## src/rtl/conv_pkg.sv

```systemverilog
// Shared types and helpers for the convolution (FIR) MAC engine.
package conv_pkg;

  // One-hot control states.
  typedef enum logic [2:0] {
    IDLE = 3'b001,
    MAC  = 3'b010,
    OUT  = 3'b100
  } state_t;

  // Accumulator width that can hold NTAPS full-scale products without overflow.
  function automatic int acc_width(input int dw, input int cw, input int ntaps);
    return dw + cw + $clog2(ntaps);
  endfunction

  // Clamp a sign-extended value into the signed range of an ow-bit result.
  function automatic logic signed [63:0] sat_clamp(input logic signed [63:0] a, input int ow);
    logic signed [63:0] hi;
    logic signed [63:0] lo;
    hi = (64'sd1 <<< (ow - 1)) - 64'sd1;
    lo = -(64'sd1 <<< (ow - 1));
    if (a > hi)      return hi;
    else if (a < lo) return lo;
    else             return a;
  endfunction

endpackage

```

## src/rtl/conv_mac_unit.sv

```systemverilog
// Registered signed multiply-accumulate: product register feeds the accumulator one cycle later.
module conv_mac_unit #(
  parameter int DW    = 12,
  parameter int CW    = 12,
  parameter int ACC_W = 26
) (
  input  logic                    clk,
  input  logic                    reset,
  input  logic                    clr,
  input  logic                    en,
  input  logic signed [DW-1:0]    a,
  input  logic signed [CW-1:0]    b,
  output logic signed [ACC_W-1:0] acc
);

  logic signed [DW+CW-1:0] prod;
  logic                    prod_v;

  // Multiply stage then accumulate stage; clr drops any in-flight product.
  always_ff @(posedge clk or negedge reset) begin
    if (!reset) begin
      prod   <= '0;
      prod_v <= 1'b0;
      acc    <= '0;
    end else if (clr) begin
      prod_v <= 1'b0;
      acc    <= '0;
    end else begin
      prod_v <= en;
      if (en)     prod <= a * b;
      if (prod_v) acc  <= acc + ACC_W'(prod);
    end
  end

endmodule

```

## src/rtl/conv_fir_mac.sv

```systemverilog
// N-tap signed FIR engine: one serial MAC per clock, saturated output, valid/ready on both sides.
module conv_fir_mac
  import conv_pkg::*;
#(
  parameter int NTAPS = 4,
  parameter int DW    = 12,
  parameter int CW    = 12,
  parameter int OW    = 13
) (
  input  logic                     clk,
  input  logic                     reset,
  input  logic                     in_valid,
  output logic                     in_ready,
  input  logic signed [DW-1:0]     in_data,
  input  logic                     coef_we,
  input  logic [$clog2(NTAPS)-1:0] coef_addr,
  input  logic signed [CW-1:0]     coef_data,
  output logic                     coef_err,
  output logic                     out_valid,
  input  logic                     out_ready,
  output logic signed [OW-1:0]     out_data,
  output logic                     out_sat
);

  localparam int AW    = $clog2(NTAPS);
  localparam int KW    = $clog2(NTAPS + 1);
  localparam int ACC_W = acc_width(DW, CW, NTAPS);

  state_t                  state, state_nxt;
  logic [KW-1:0]           tap;
  logic signed [DW-1:0]    xline [NTAPS];
  logic signed [CW-1:0]    coef  [NTAPS];
  logic signed [DW-1:0]    x_sel;
  logic signed [CW-1:0]    c_sel;
  logic signed [ACC_W-1:0] acc;
  logic                    accept;
  logic                    coef_ok;
  logic                    mul_en;

  assign in_ready = (state == IDLE);
  assign accept   = in_valid & in_ready;
  assign coef_ok  = (state == IDLE) && (KW'(coef_addr) < KW'(NTAPS));
  assign mul_en   = (state == MAC) && (tap < KW'(NTAPS));

  // The counter runs one step past the last tap so the final product can drain into acc.
  always_comb begin
    state_nxt = state;
    unique case (state)
      IDLE:    if (accept) state_nxt = MAC;
      MAC:     if (tap == KW'(NTAPS)) state_nxt = OUT;
      OUT:     if (out_ready) state_nxt = IDLE;
      default: state_nxt = IDLE;
    endcase
  end

  // State register and tap counter.
  always_ff @(posedge clk or negedge reset) begin
    if (!reset) begin
      state <= IDLE;
      tap   <= '0;
    end else begin
      state <= state_nxt;
      if (accept)      tap <= '0;
      else if (mul_en) tap <= tap + KW'(1);
    end
  end

  // Sample delay line, shifted once per accepted sample.
  always_ff @(posedge clk or negedge reset) begin
    if (!reset) begin
      for (int unsigned k = 0; k < NTAPS; k++) xline[k] <= '0;
    end else if (accept) begin
      xline[0] <= in_data;
      for (int unsigned k = 1; k < NTAPS; k++) xline[k] <= xline[k-1];
    end
  end

  // Coefficient file; writes only land in IDLE, so they never disturb a running sum.
  always_ff @(posedge clk or negedge reset) begin
    if (!reset) begin
      for (int unsigned k = 0; k < NTAPS; k++) coef[k] <= '0;
      coef[0]  <= CW'(2);
      coef[1]  <= CW'(-5);
      coef_err <= 1'b0;
    end else begin
      coef_err <= coef_we & ~coef_ok;
      if (coef_we && coef_ok) coef[coef_addr] <= coef_data;
    end
  end

  // Operand select for the current tap.
  always_comb begin
    x_sel = '0;
    c_sel = '0;
    if (mul_en) begin
      x_sel = xline[tap[AW-1:0]];
      c_sel = coef[tap[AW-1:0]];
    end
  end

  conv_mac_unit #(
    .DW    (DW),
    .CW    (CW),
    .ACC_W (ACC_W)
  ) u_mac (
    .clk   (clk),
    .reset (reset),
    .clr   (accept),
    .en    (mul_en),
    .a     (x_sel),
    .b     (c_sel),
    .acc   (acc)
  );

  // acc is frozen in OUT, so the clamped view is stable under backpressure.
  assign out_valid = (state == OUT);
  assign out_data  = out_valid ? OW'(sat_clamp(64'(acc), OW)) : '0;
  assign out_sat   = out_valid && (sat_clamp(64'(acc), OW) != 64'(acc));

endmodule

```

## config.mk

```make
export PLATFORM = asap7
export DESIGN_NAME = conv_fir_mac
export DESIGN_NICKNAME = d
export VERILOG_FILES = /design/src/rtl/conv_pkg.sv /design/src/rtl/conv_mac_unit.sv /design/src/rtl/conv_fir_mac.sv
export SDC_FILE = /design/constraint.sdc
export NUM_CORES = 1
export LEC_CHECK = 0
export BUFFER_PORTS_ARGS = -buffer_cell BUFx2_ASAP7_75t_R
export CORE_UTILIZATION = 64
export CORNER = TC
export CTS_BUF_LIST = BUFx4_ASAP7_75t_R BUFx8_ASAP7_75t_R BUFx16f_ASAP7_75t_R
export DETAILED_ROUTE_END_ITERATION = 10
export HOLD_SLACK_MARGIN = 5.0
export PLACE_DENSITY = 0.85
export SLEW_MARGIN = 40
export SYNTH_ARGS = -nofsm -noshare
export SYNTH_HDL_FRONTEND = slang
export SYNTH_SLANG_ARGS = --single-unit
```

## constraint.sdc

```tcl
# times in ps, capacitances in fF
create_clock -name clk -period 1515 [get_ports clk]
set_input_delay 151.5 -clock clk [delete_from_list [all_inputs] [get_ports clk]]
set_output_delay 151.5 -clock clk [all_outputs]
set_load 1 [all_outputs]
```

==> impl_metrics.csv, run 1 <==
group,metric,value,unit
clocking,ctsRootBufferMaster,"BUFx4_ASAP7_75t_R",
layout,area_growth_from_synthesis_to_layout,6.81,%
worst_setup_path,timing.reg2reg.worst_path_depth,28,
layout,multiInputGateArea,139,µm²
worst_setup_path,start_kind,"flop",
die,floorplan.die_area,419,µm²
clocking,ctsHtreeMaxLevel,4,
layout,drive_above_1_share,30.1,%
die,die_y_extent,20.5,µm
worst_setup_path,crit_path_max_fanout,83,
yosys,ys_ff_latch,154,
global_routing,global_route_wire_length_before_repair,6560,µm
sta,drv_slew,0,
yosys,synth-async-reset-ratio,100,%
clocking,cts_resized,0,
run_status,outcome,"completed",
yosys,yosysTopAreaCell,"DFFASRHQNx1_ASAP7_75t_R",
detailed_routing,vias,14700,
min_path,worstHoldPathType,"in -> async",
global_routing,grt_use_m3,25.9,%
global_routing,maximum_number_of_pins_on_one_net_before_global_route_repair,84,
layout,final_cell_count_without_fillers,1974,
die,fp-row-count,68,
die,initial_utilization,64.6,%
placement,finalWeightedCongestion,0.565,
global_routing,global_route.usage.total,11.9,%
clocking,cts_tree,"done",
job,maxCapViolCount,0,
sta,worst_pin_slew,170,ps
layout,final_cell_area,233,µm²
sta,timing.final.setup_violations,0,
detailed_routing,wl,3920,µm
worst_setup_path,crit_buf_inv,6,
worst_setup_path,cpLargestDelayFamily,"adder cells",
pwr,total_power,1.21,mW
yosys,synth_area,219,µm²
worst_setup_path,worstPathRequired,1600,ps
pwr,leakage_power_of_the_design,189,nW
clocking,clock_latency_late_sink,115,ps
pwr,power.density,5190,mW/mm²
worst_setup_path,cp_num_cells,28,
layout,layout_commonest_cell,"INVx1_ASAP7_75t_R",
layout,final_net_count,1975,
detailed_routing,ant_nets,0,
layout,antenna_cells,0,
die,top_level_ports,48,
yosys,syn-instance-count,1702,
worst_setup_path,critPathMostFrequentCell,"FAx1_ASAP7_75t_R",
clocking,largest_buffer_count_on_any_clock_path,2,
global_routing,via_count_of_the_first_global_routing_pass,13800,
worst_setup_path,worst-setup-path-type,"reg -> reg",
detailed_routing,post_route_drc_violation_count,0,
clocking,hold_buffers,0,
layout,finalCoreUtilization,69.0,%
placement,place.port_buffers,47,
detailed_routing,vias_per_cell,7.46,
yosys,yosys-top-cells-area,"DFFASRHQNx1_ASAP7_75t_R (27%), FAx1_ASAP7_75t_R (11%), XNOR2x2_ASAP7_75t_R (5.5%), AND3x1_ASAP7_75t_R (5.2%), INVx1_ASAP7_75t_R (4.6%)",
worst_setup_path,worst_setup_path_end_kind,"flop",
placement,post_dp_cell_area,226,µm²
sta,clock_skew,14.5,ps
sta,min_period,1158,ps
yosys,synthesis.area_per_instance,0.128,µm²
layout,most-common-layout-cells,"INVx1_ASAP7_75t_R (231), DFFASRHQNx1_ASAP7_75t_R (154), TIEHIx1_ASAP7_75t_R (154)",
placement,placedCellCount,1939,
global_routing,grt-ovfl-total,0,
worst_setup_path,timing.critical_path.slowest_stage_cell,"FAx1_ASAP7_75t_R",
sta,layout_worst_path_cycle_share,76.4,%
pwr,vdd_drop_max,1.90,mV
global_routing,grt_use_m4,2.39,%
sta,hold_violations,0,
clocking,cts_setup_buffers,0,
detailed_routing,drt_iter0_drc,397,
sta,setup_repair_after_global_routing_missed_its_margin,"false",
detailed_routing,firstDrtPassIters,4,
yosys,yosysSeqAreaShare,26.7,%
clocking,numCtsBuffers,17,
global_routing,use_m2,27.2,%
worst_setup_path,worst-endpoint-arrival,1243,ps
yosys,synthDistinctLibCells,51,
clocking,clkSinkCount,154,
clocking,clkSlewWorstSetupHoldPaths,16,ps
yosys,postSynth.topFlopCell,"DFFASRHQNx1_ASAP7_75t_R",
yosys,synth_top_area_share,26.7,%
global_routing,global_route.peak_usage_layer,"M2",
layout,final.fill_count,1643,
die,dieWidth,20.5,µm
placement,dpl.hpwl,2920,µm
layout,ff_latch_area,58.4,µm²
worst_setup_path,timing.critical_path.slowest_cell_delay,137,ps
detailed_routing,routedWlPerCell,1.98,µm
sta,max_freq,0.864,GHz
sta,slew_headroom,46.9,%
die,placeableCoreArea,338,µm²
sta,fin_tns_setup,0,ps
yosys,synth-warning-count,1,
-- cells by family (layout without fill, tap and decap cells) --
kind of cell | after synthesis | in the layout | synth area share (%)
XOR/XNOR | 125 | 125 | 9.21
AND/OR/NAND/NOR | 543 | 543 | 22.4
other | 1 | 154 | 0.0200
adder cells (fa/ha/maj) | 157 | 157 | 13.4
AO/OA/AOI/OAI | 358 | 358 | 18.6
flip-flops | 154 | 154 | 26.7
buffers and inverters | 364 | 347 | 9.67
-- per-layer routing --
layer | vias to the layer above | routed length, µm
M7 | - | 0
M6 | 0 | 0
M5 | 0 | 59
M4 | 68 | 440
M3 | 977 | 2150
M2 | 8315 | 1270
M1 | 5367 | -
-- power by group --
part	internal (mW)	switching [mW]	leakage [nW]
registers	0.196	0.0678	26.8
logic	0.375	0.432	152
clock network	0.0826	0.0558	9.98
-- path summary, 6_finish.rpt --
check / startpoint / to / slack, ps
max in group asynchronous: reset / u_mac.prod[22] / 1346
min in group clk: in_data[3] / xline[39] / 59
hold / removal: reset / xline[31] / 30
setup / recovery: tap[1] / u_mac.prod[22] / 357
hold reg to reg: xline[35] / xline[35] / 65
setup reg to reg: tap[1] / u_mac.prod[22] / 357
-- registers in the layout, summed over array words and instances, names as in the netlist --
name	flops
coef_err	1
u_mac.acc	26
xline	48
u_mac.prod	24
coef	48
u_mac.prod_v	1
tap	3
state	3
-- cells in the mapped netlist, types with 4 or more instances --
cell,instances
AND2x2_ASAP7_75t_R,83
AND3x1_ASAP7_75t_R,130
AND4x1_ASAP7_75t_R,16
AO211x2_ASAP7_75t_R,8
AO21x1_ASAP7_75t_R,101
AO21x2_ASAP7_75t_R,4
AO221x1_ASAP7_75t_R,9
AOI211x1_ASAP7_75t_R,4
AOI21x1_ASAP7_75t_R,45
BUFx12f_ASAP7_75t_R,4
BUFx2_ASAP7_75t_R,111
BUFx3_ASAP7_75t_R,6
BUFx6f_ASAP7_75t_R,6
DFFASRHQNx1_ASAP7_75t_R,154
FAx1_ASAP7_75t_R,119
INVx1_ASAP7_75t_R,232
MAJx2_ASAP7_75t_R,38
NAND2x1_ASAP7_75t_R,114
NAND3x1_ASAP7_75t_R,5
NOR2x1_ASAP7_75t_R,95
NOR3x1_ASAP7_75t_R,4
OA211x2_ASAP7_75t_R,49
OA21x2_ASAP7_75t_R,78
OA222x2_ASAP7_75t_R,4
OA22x2_ASAP7_75t_R,6
OAI21x1_ASAP7_75t_R,29
OAI22x1_ASAP7_75t_R,5
OR2x2_ASAP7_75t_R,35
OR3x1_ASAP7_75t_R,38
OR4x1_ASAP7_75t_R,15
XNOR2x1_ASAP7_75t_R,5
XNOR2x2_ASAP7_75t_R,75
XOR2x2_ASAP7_75t_R,44
-- through the flow --
stage | setup slack (ps) | hold slack [ps]
floorplan | 426 | 61.2
global placement | 370 | 65.1
detailed placement | 393 | 65.6
CTS | 378 | 25.9
global route | 324 | 25.9
finish | 357 | 29.9
-- final cells by class --
cell class | instances | share of cell area, %
multi-input combinational | 1183 | 59.5
inverter | 236 | 4.50
sequential | 154 | 25.0
clock inverter | 13 | 0.668
tap | 136 | 1.70
clock buffer | 19 | 2.36
tie | 154 | 2.89
timing repair buffer | 79 | 3.34
No activity file was read; power rests on OpenSTA's default activity.
==> run 2, diff against run 1 <==
--- a/config.mk
+++ b/config.mk
@@ -6,12 +6,12 @@
 export NUM_CORES = 1
 export LEC_CHECK = 0
 export BUFFER_PORTS_ARGS = -buffer_cell BUFx2_ASAP7_75t_R
-export CORE_UTILIZATION = 64
+export CORE_UTILIZATION = 58
 export CORNER = TC
 export CTS_BUF_LIST = BUFx4_ASAP7_75t_R BUFx8_ASAP7_75t_R BUFx16f_ASAP7_75t_R
 export DETAILED_ROUTE_END_ITERATION = 10
 export HOLD_SLACK_MARGIN = 5.0
-export PLACE_DENSITY = 0.85
+export PLACE_DENSITY = 0.81
 export SLEW_MARGIN = 40
 export SYNTH_ARGS = -nofsm -noshare
 export SYNTH_HDL_FRONTEND = slang
==> constraint.sdc (replaced) <==
# times in ps, capacitances in fF
create_clock -name clk -period 1015 [get_ports clk]
set_input_delay 101.5 -clock clk [delete_from_list [all_inputs] [get_ports clk]]
set_output_delay 101.5 -clock clk [all_outputs]
set_load 1 [all_outputs]
==> run 2 against run 1 <==
Against the previous run: routed wire length rose by 7.8%; fmax rose by 16%; power rose by 66%; first-iteration DRC count rose by 4.5%; clock skew rose by 1.9 ps; global-route usage fell by 0.63 points; core utilization fell by 2.5 points; count of clock-buffer cells in the layout fell by 1; final area rose by 5.7%; critical endpoint is now u_mac.prod[5]; largest cell class unchanged.
==> impl_metrics.csv, run 2 (synthesized netlist as in run 1, its figures left out) <==
group,metric,value,unit
pwr,leakage_power_of_the_design,212,nW
pwr,total_power,2.01,mW
worst_setup_path,endpoint,"u_mac.prod[5]",
die,initial_utilization,59.0,%
sta,worst_pin_slew,167,ps
worst_setup_path,cpLargestDelayFamily,"buffers and inverters",
layout,largest_registers,"coef: 48 flops, xline: 48 flops, u_mac.acc: 26 flops",
clocking,clock_latency_late_sink,117,ps
detailed_routing,vias_per_cell,7.37,
clocking,largest_buffer_count_on_any_clock_path,2,
detailed_routing,vias,15600,
layout,antenna_cells,0,
detailed_routing,routedWlPerCell,1.99,µm
worst_setup_path,critPathLaunch,"tap[1]",
layout,layout_commonest_cell,"INVx1_ASAP7_75t_R",
placement,placedCellCount,2009,
layout,drive_above_1_share,35.3,%
global_routing,grt_use_m4,2.85,%
placement,finalWeightedCongestion,0.571,
sta,slew_headroom,47.9,%
die,dieWidth,21.4,µm
die,fp-row-count,71,
global_routing,use_m2,25.2,%
worst_setup_path,r2r-start,"tap[1]",
global_routing,global_route_wire_length_before_repair,6840,µm
sta,setup_repair_after_global_routing_missed_its_margin,"true",
job,maxCapViolCount,0,
sta,clock_skew,16.4,ps
worst_setup_path,start_kind,"flop",
detailed_routing,firstDrtPassIters,4,
worst_setup_path,timing.critical_path.slowest_cell_delay,64,ps
min_path,worstHoldPathType,"in -> async",
clocking,ctsRootBufferMaster,"BUFx4_ASAP7_75t_R",
sta,final.hold.worst_slack,11.9,ps
clocking,numCtsBuffers,17,
global_routing,maximum_number_of_pins_on_one_net_before_global_route_repair,82,
die,die_y_extent,21.4,µm
detailed_routing,ant_nets,0,
sta,min_period,996,ps
worst_setup_path,worst_setup_path_end_kind,"flop",
die,floorplan.die_area,458,µm²
pwr,power.density,8130,mW/mm²
detailed_routing,post_route_drc_violation_count,0,
placement,dpl.hpwl,3090,µm
worst_setup_path,crit_buf_inv,27,
layout,area_growth_from_synthesis_to_layout,12.9,%
global_routing,global_route.usage.total,11.2,%
global_routing,grt-ovfl-total,0,
worst_setup_path,worst-setup-path-type,"reg -> reg",
clocking,clkSinkCount,154,
die,placeableCoreArea,371,µm²
sta,drv_slew,0,
worst_setup_path,regToRegEndpoint,"u_mac.prod[5]",
layout,final_net_count,2116,
detailed_routing,drt_iter0_drc,415,
sta,hold_violations,0,
die,top_level_ports,48,
sta,fin_tns_setup,0,ps
worst_setup_path,worstPathRequired,1109,ps
detailed_routing,wl,4220,µm
layout,most-common-layout-cells,"INVx1_ASAP7_75t_R (231), DFFASRHQNx1_ASAP7_75t_R (154), TIEHIx1_ASAP7_75t_R (154)",
worst_setup_path,worst-endpoint-arrival,1090,ps
clocking,cts_tree,"done",
layout,final_cell_count_without_fillers,2121,
worst_setup_path,r2r_setup_slack,19,ps
sta,layout_worst_path_cycle_share,98.1,%
worst_setup_path,timing.critical_path.slowest_stage_cell,"DFFASRHQNx1_ASAP7_75t_R",
run_status,outcome,"completed",
worst_setup_path,critPathMostFrequentCell,"BUFx3_ASAP7_75t_R",
sta,timing.final.setup_violations,0,
worst_setup_path,timing.reg2reg.worst_path_depth,41,
clocking,clkSlewWorstSetupHoldPaths,15,ps
global_routing,via_count_of_the_first_global_routing_pass,14100,
pwr,vdd_drop_max,3.25,mV
sta,max_freq,1.00,GHz
worst_setup_path,cp_num_cells,41,
placement,place.port_buffers,47,
global_routing,grt_use_m3,24.4,%
clocking,ctsHtreeMaxLevel,4,
global_routing,global_route.peak_usage_layer,"M2",
worst_setup_path,crit_path_max_fanout,46,
[run 2: cell count changes in the layout (fill, tap and decap cells not counted), sizes merged]
cell / previous run / this run
BUF: 98 / 238
CKINVDC: 2 / 3
[run 2: cell type report]
| class | count | area (µm²) |
|---|---|---|
| clock buffer | 18 | 5.34 |
| clock inverter | 14 | 2.00 |
| fill | 1728 | 124 |
| inverter | 236 | 10.5 |
| multi-input combinational | 1183 | 139 |
| sequential | 154 | 58.4 |
| tap | 142 | 4.14 |
| tie | 154 | 6.74 |
| timing repair buffer | 220 | 20.4 |
[run 2: per-layer routing]
metal  vias to the layer above  wire [µm]
M7                           -          0
M6                           0          0
M5                           0         72
M4                          88        452
M3                        1047       2310
M2                        8846       1390
M1                        5651          -
[run 2: timing repair]
action,in CTS,in global routing
endpoints found under the hold margin,35,0
gates cloned,0,1
hold buffers,6,0
setup buffers,37,34
pin swaps,7,22
gates resized for setup,1,13
setup endpoints to repair,3,5
[run 2: worst min-delay path by stage]
stage,startpoint,end,depth (start not counted)
finish,reset,u_mac.acc[6],2
global route,coef_data[10],coef[22],2
CTS,coef_we,coef_err,3
detailed placement,u_mac.prod[2],u_mac.prod[2],1
global placement,u_mac.prod[2],u_mac.prod[2],1
floorplan,u_mac.prod[2],u_mac.prod[2],1
[run 2: power by group]
| part | leakage [nW] | internal [mW] | switching [mW] |
|---|---|---|---|
| Clock | 10.1 | 0.122 | 0.0875 |
| Sequential | 26.8 | 0.293 | 0.102 |
| Combinational | 175 | 0.707 | 0.694 |
| Total | 212 | 1.12 | 0.883 |
[run 2: per-stage QoR]
stage	cell area, µm²	utilization (%)	setup slack (ps)
floorplan	226	-	-9.03
global placement	230	61.9	-33.6
detailed placement	231	62.4	-26.7
CTS	242	65.4	3.07
global route	247	66.5	-11.7
finish	247	66.5	19.0
==> run 3, diff against run 2 <==
--- a/config.mk
+++ b/config.mk
@@ -6,12 +6,12 @@
 export NUM_CORES = 1
 export LEC_CHECK = 0
 export BUFFER_PORTS_ARGS = -buffer_cell BUFx2_ASAP7_75t_R
-export CORE_UTILIZATION = 58
+export CORE_UTILIZATION = 40
 export CORNER = TC
 export CTS_BUF_LIST = BUFx4_ASAP7_75t_R BUFx8_ASAP7_75t_R BUFx16f_ASAP7_75t_R
 export DETAILED_ROUTE_END_ITERATION = 10
 export HOLD_SLACK_MARGIN = 5.0
-export PLACE_DENSITY = 0.81
+export PLACE_DENSITY = 0.61
 export SLEW_MARGIN = 40
 export SYNTH_ARGS = -nofsm -noshare
 export SYNTH_HDL_FRONTEND = slang
==> run 3 against run 2 <==
Against the previous run: core utilization is 21 points lower; highest routed layer unchanged; sequential share of layout area hardly changed; register-to-register slack better by 4 ps; die area is 40% higher; clock skew is 1.4 ps lower; largest power group unchanged; first-iteration DRC count is 24% higher; global-route usage is 3.0 points lower; setup slack better by 3.8 ps; critical path depth is 11 lower; power is 2.7% lower; combinational power is 4% lower; via count is 5.2% lower.
==> impl_metrics.csv, run 3 (synthesized netlist as in run 1, its figures left out) <==
group,metric,value,unit
run_status,outcome,"completed",
clocking,numCtsBuffers,17,
pwr,power.density,7920,mW/mm²
job,maxCapViolCount,0,
global_routing,global_route.usage.total,8.20,%
layout,final.fill_count,2763,
die,dieWidth,25.4,µm
global_routing,global_route_wire_length_before_repair,6870,µm
worst_setup_path,worst-endpoint-arrival,1051,ps
sta,max_freq,1.01,GHz
clocking,ctsRootBufferMaster,"BUFx8_ASAP7_75t_R",
clocking,cts_tree,"done",
worst_setup_path,start_kind,"flop",
sta,min_period,992,ps
sta,layout_worst_path_cycle_share,97.8,%
pwr,vdd_drop_max,3.06,mV
global_routing,maximum_number_of_pins_on_one_net_before_global_route_repair,71,
sta,drv_slew,0,
die,top_level_ports,48,
layout,largest_registers,"coef: 48 flops, xline: 48 flops, u_mac.acc: 26 flops",
detailed_routing,wl,4180,µm
sta,hold_violations,0,
detailed_routing,drt_iter0_drc,516,
layout,layout_commonest_cell,"INVx1_ASAP7_75t_R",
placement,post_dp_cell_area,234,µm²
layout,drive_above_1_share,34.5,%
worst_setup_path,worst_setup_path_end_kind,"flop",
placement,finalWeightedCongestion,0.561,
pwr,leakage_power_of_the_design,210,nW
layout,final_cell_area,246,µm²
global_routing,via_count_of_the_first_global_routing_pass,13800,
clocking,largest_buffer_count_on_any_clock_path,2,
worst_setup_path,worstPathRequired,1074,ps
die,fp-row-count,86,
sta,post-route-worst-setup-slack,22.8,ps
die,floorplan.die_area,644,µm²
clocking,clock_latency_late_sink,89,ps
clocking,clkSinkCount,154,
global_routing,grt-ovfl-total,0,
sta,clock_skew,15.0,ps
detailed_routing,post_route_drc_violation_count,0,
die,initial_utilization,40.3,%
layout,most-common-layout-cells,"INVx1_ASAP7_75t_R (232), DFFASRHQNx1_ASAP7_75t_R (154), TIEHIx1_ASAP7_75t_R (154)",
layout,antenna_cells,0,
worst_setup_path,timing.critical_path.slowest_stage_cell,"FAx1_ASAP7_75t_R",
worst_setup_path,crit_path_max_fanout,28,
layout,ff_latch_area,58.4,µm²
layout,area_growth_from_synthesis_to_layout,12.8,%
sta,worst_pin_slew,160,ps
die,placeableCoreArea,542,µm²
placement,dpl_worst_slack,-33.1,ps
clocking,clkSlewWorstSetupHoldPaths,14,ps
placement,dpl.hpwl,3230,µm
layout,final_net_count,2093,
worst_setup_path,timing.critical_path.slowest_cell_delay,74,ps
sta,timing.final.setup_violations,0,
sta,fin_tns_setup,0,ps
placement,place.port_buffers,47,
sta,slew_headroom,49.8,%
layout,multiInputGateArea,139,µm²
worst_setup_path,critPathMostFrequentCell,"FAx1_ASAP7_75t_R",
min_path,worstHoldPathType,"in -> async",
detailed_routing,vias_per_cell,6.97,
detailed_routing,ant_nets,0,
clocking,ctsHtreeMaxLevel,4,
clocking,hold_buffers,0,
detailed_routing,firstDrtPassIters,6,
detailed_routing,vias,14800,
worst_setup_path,worst-setup-path-type,"reg -> reg",
detailed_routing,routedWlPerCell,1.97,µm
die,die_y_extent,25.4,µm
run 3: final cells by class:
type | instances | area share (%)
multi-input combinational | 1183 | 56.5
sequential | 154 | 23.7
timing repair buffer | 196 | 7.72
inverter | 236 | 4.26
tie | 154 | 2.73
clock buffer | 18 | 2.20
tap | 172 | 2.04
clock inverter | 13 | 0.822
timing repair inverter | 1 | 0.0178
run 3: stage by stage:
step | power [mW] | hold WS, ps | std cells | utilization, %
final | 1.95 | 29.7 | 2127 | 45.5
after global routing | 2.03 | 27.1 | 2127 | 45.5
after CTS | 1.91 | 32.6 | 2095 | 44.8
after detailed placement | 1.69 | 66.0 | 2056 | 43.3
after global placement | 1.65 | 65.4 | 2038 | 42.9
after floorplan | 1.52 | 61.2 | 1855 | -
run 3: critical path: cells and delay by family, from the launching register on:
family,cells,cell delay (ps)
compound gates,7,193
xor+xnor,1,13
fa+ha+maj,7,318
buf+inv,11,281
flops,1,64
simple gates,4,84
run 3: worst paths after layout:
check                             from             end  slack [ps]  cells after the start
min in group clk           in_data[11]       xline[47]          36                      2
hold reg to reg              xline[18]       xline[18]          65                      1
setup / recovery                tap[1]  u_mac.prod[22]          23                     30
max in group asynchronous        reset        coef[25]         735                      3
hold / removal                   reset   u_mac.prod[5]          30                      1
setup reg to reg                tap[1]  u_mac.prod[22]          23                     30
run 3: report_power, final:
group          total (mW)  internal, mW  switching [mW]
logic                1.35         0.678           0.669
clock network       0.212         0.121          0.0902
registers           0.393         0.293          0.0998
total                1.95          1.09           0.859
run 3: routing by layer:
metal | global-route usage [%] | vias up | wire length (µm)
M3 | 16.5 | 622 | 2140
M1 | - | 5603 | -
M4 | 2.15 | 61 | 298
M2 | 19.6 | 8537 | 1680
M5 | 1.73 | 0 | 66
M6 | 0 | 0 | 0
M7 | 0 | - | 0
run 3: what timing repair did:
action	in CTS	in global routing
resized for setup	0	8
pin swaps	3	29
gates cloned	0	1
setup endpoints to repair	3	3
setup buffers	8	27
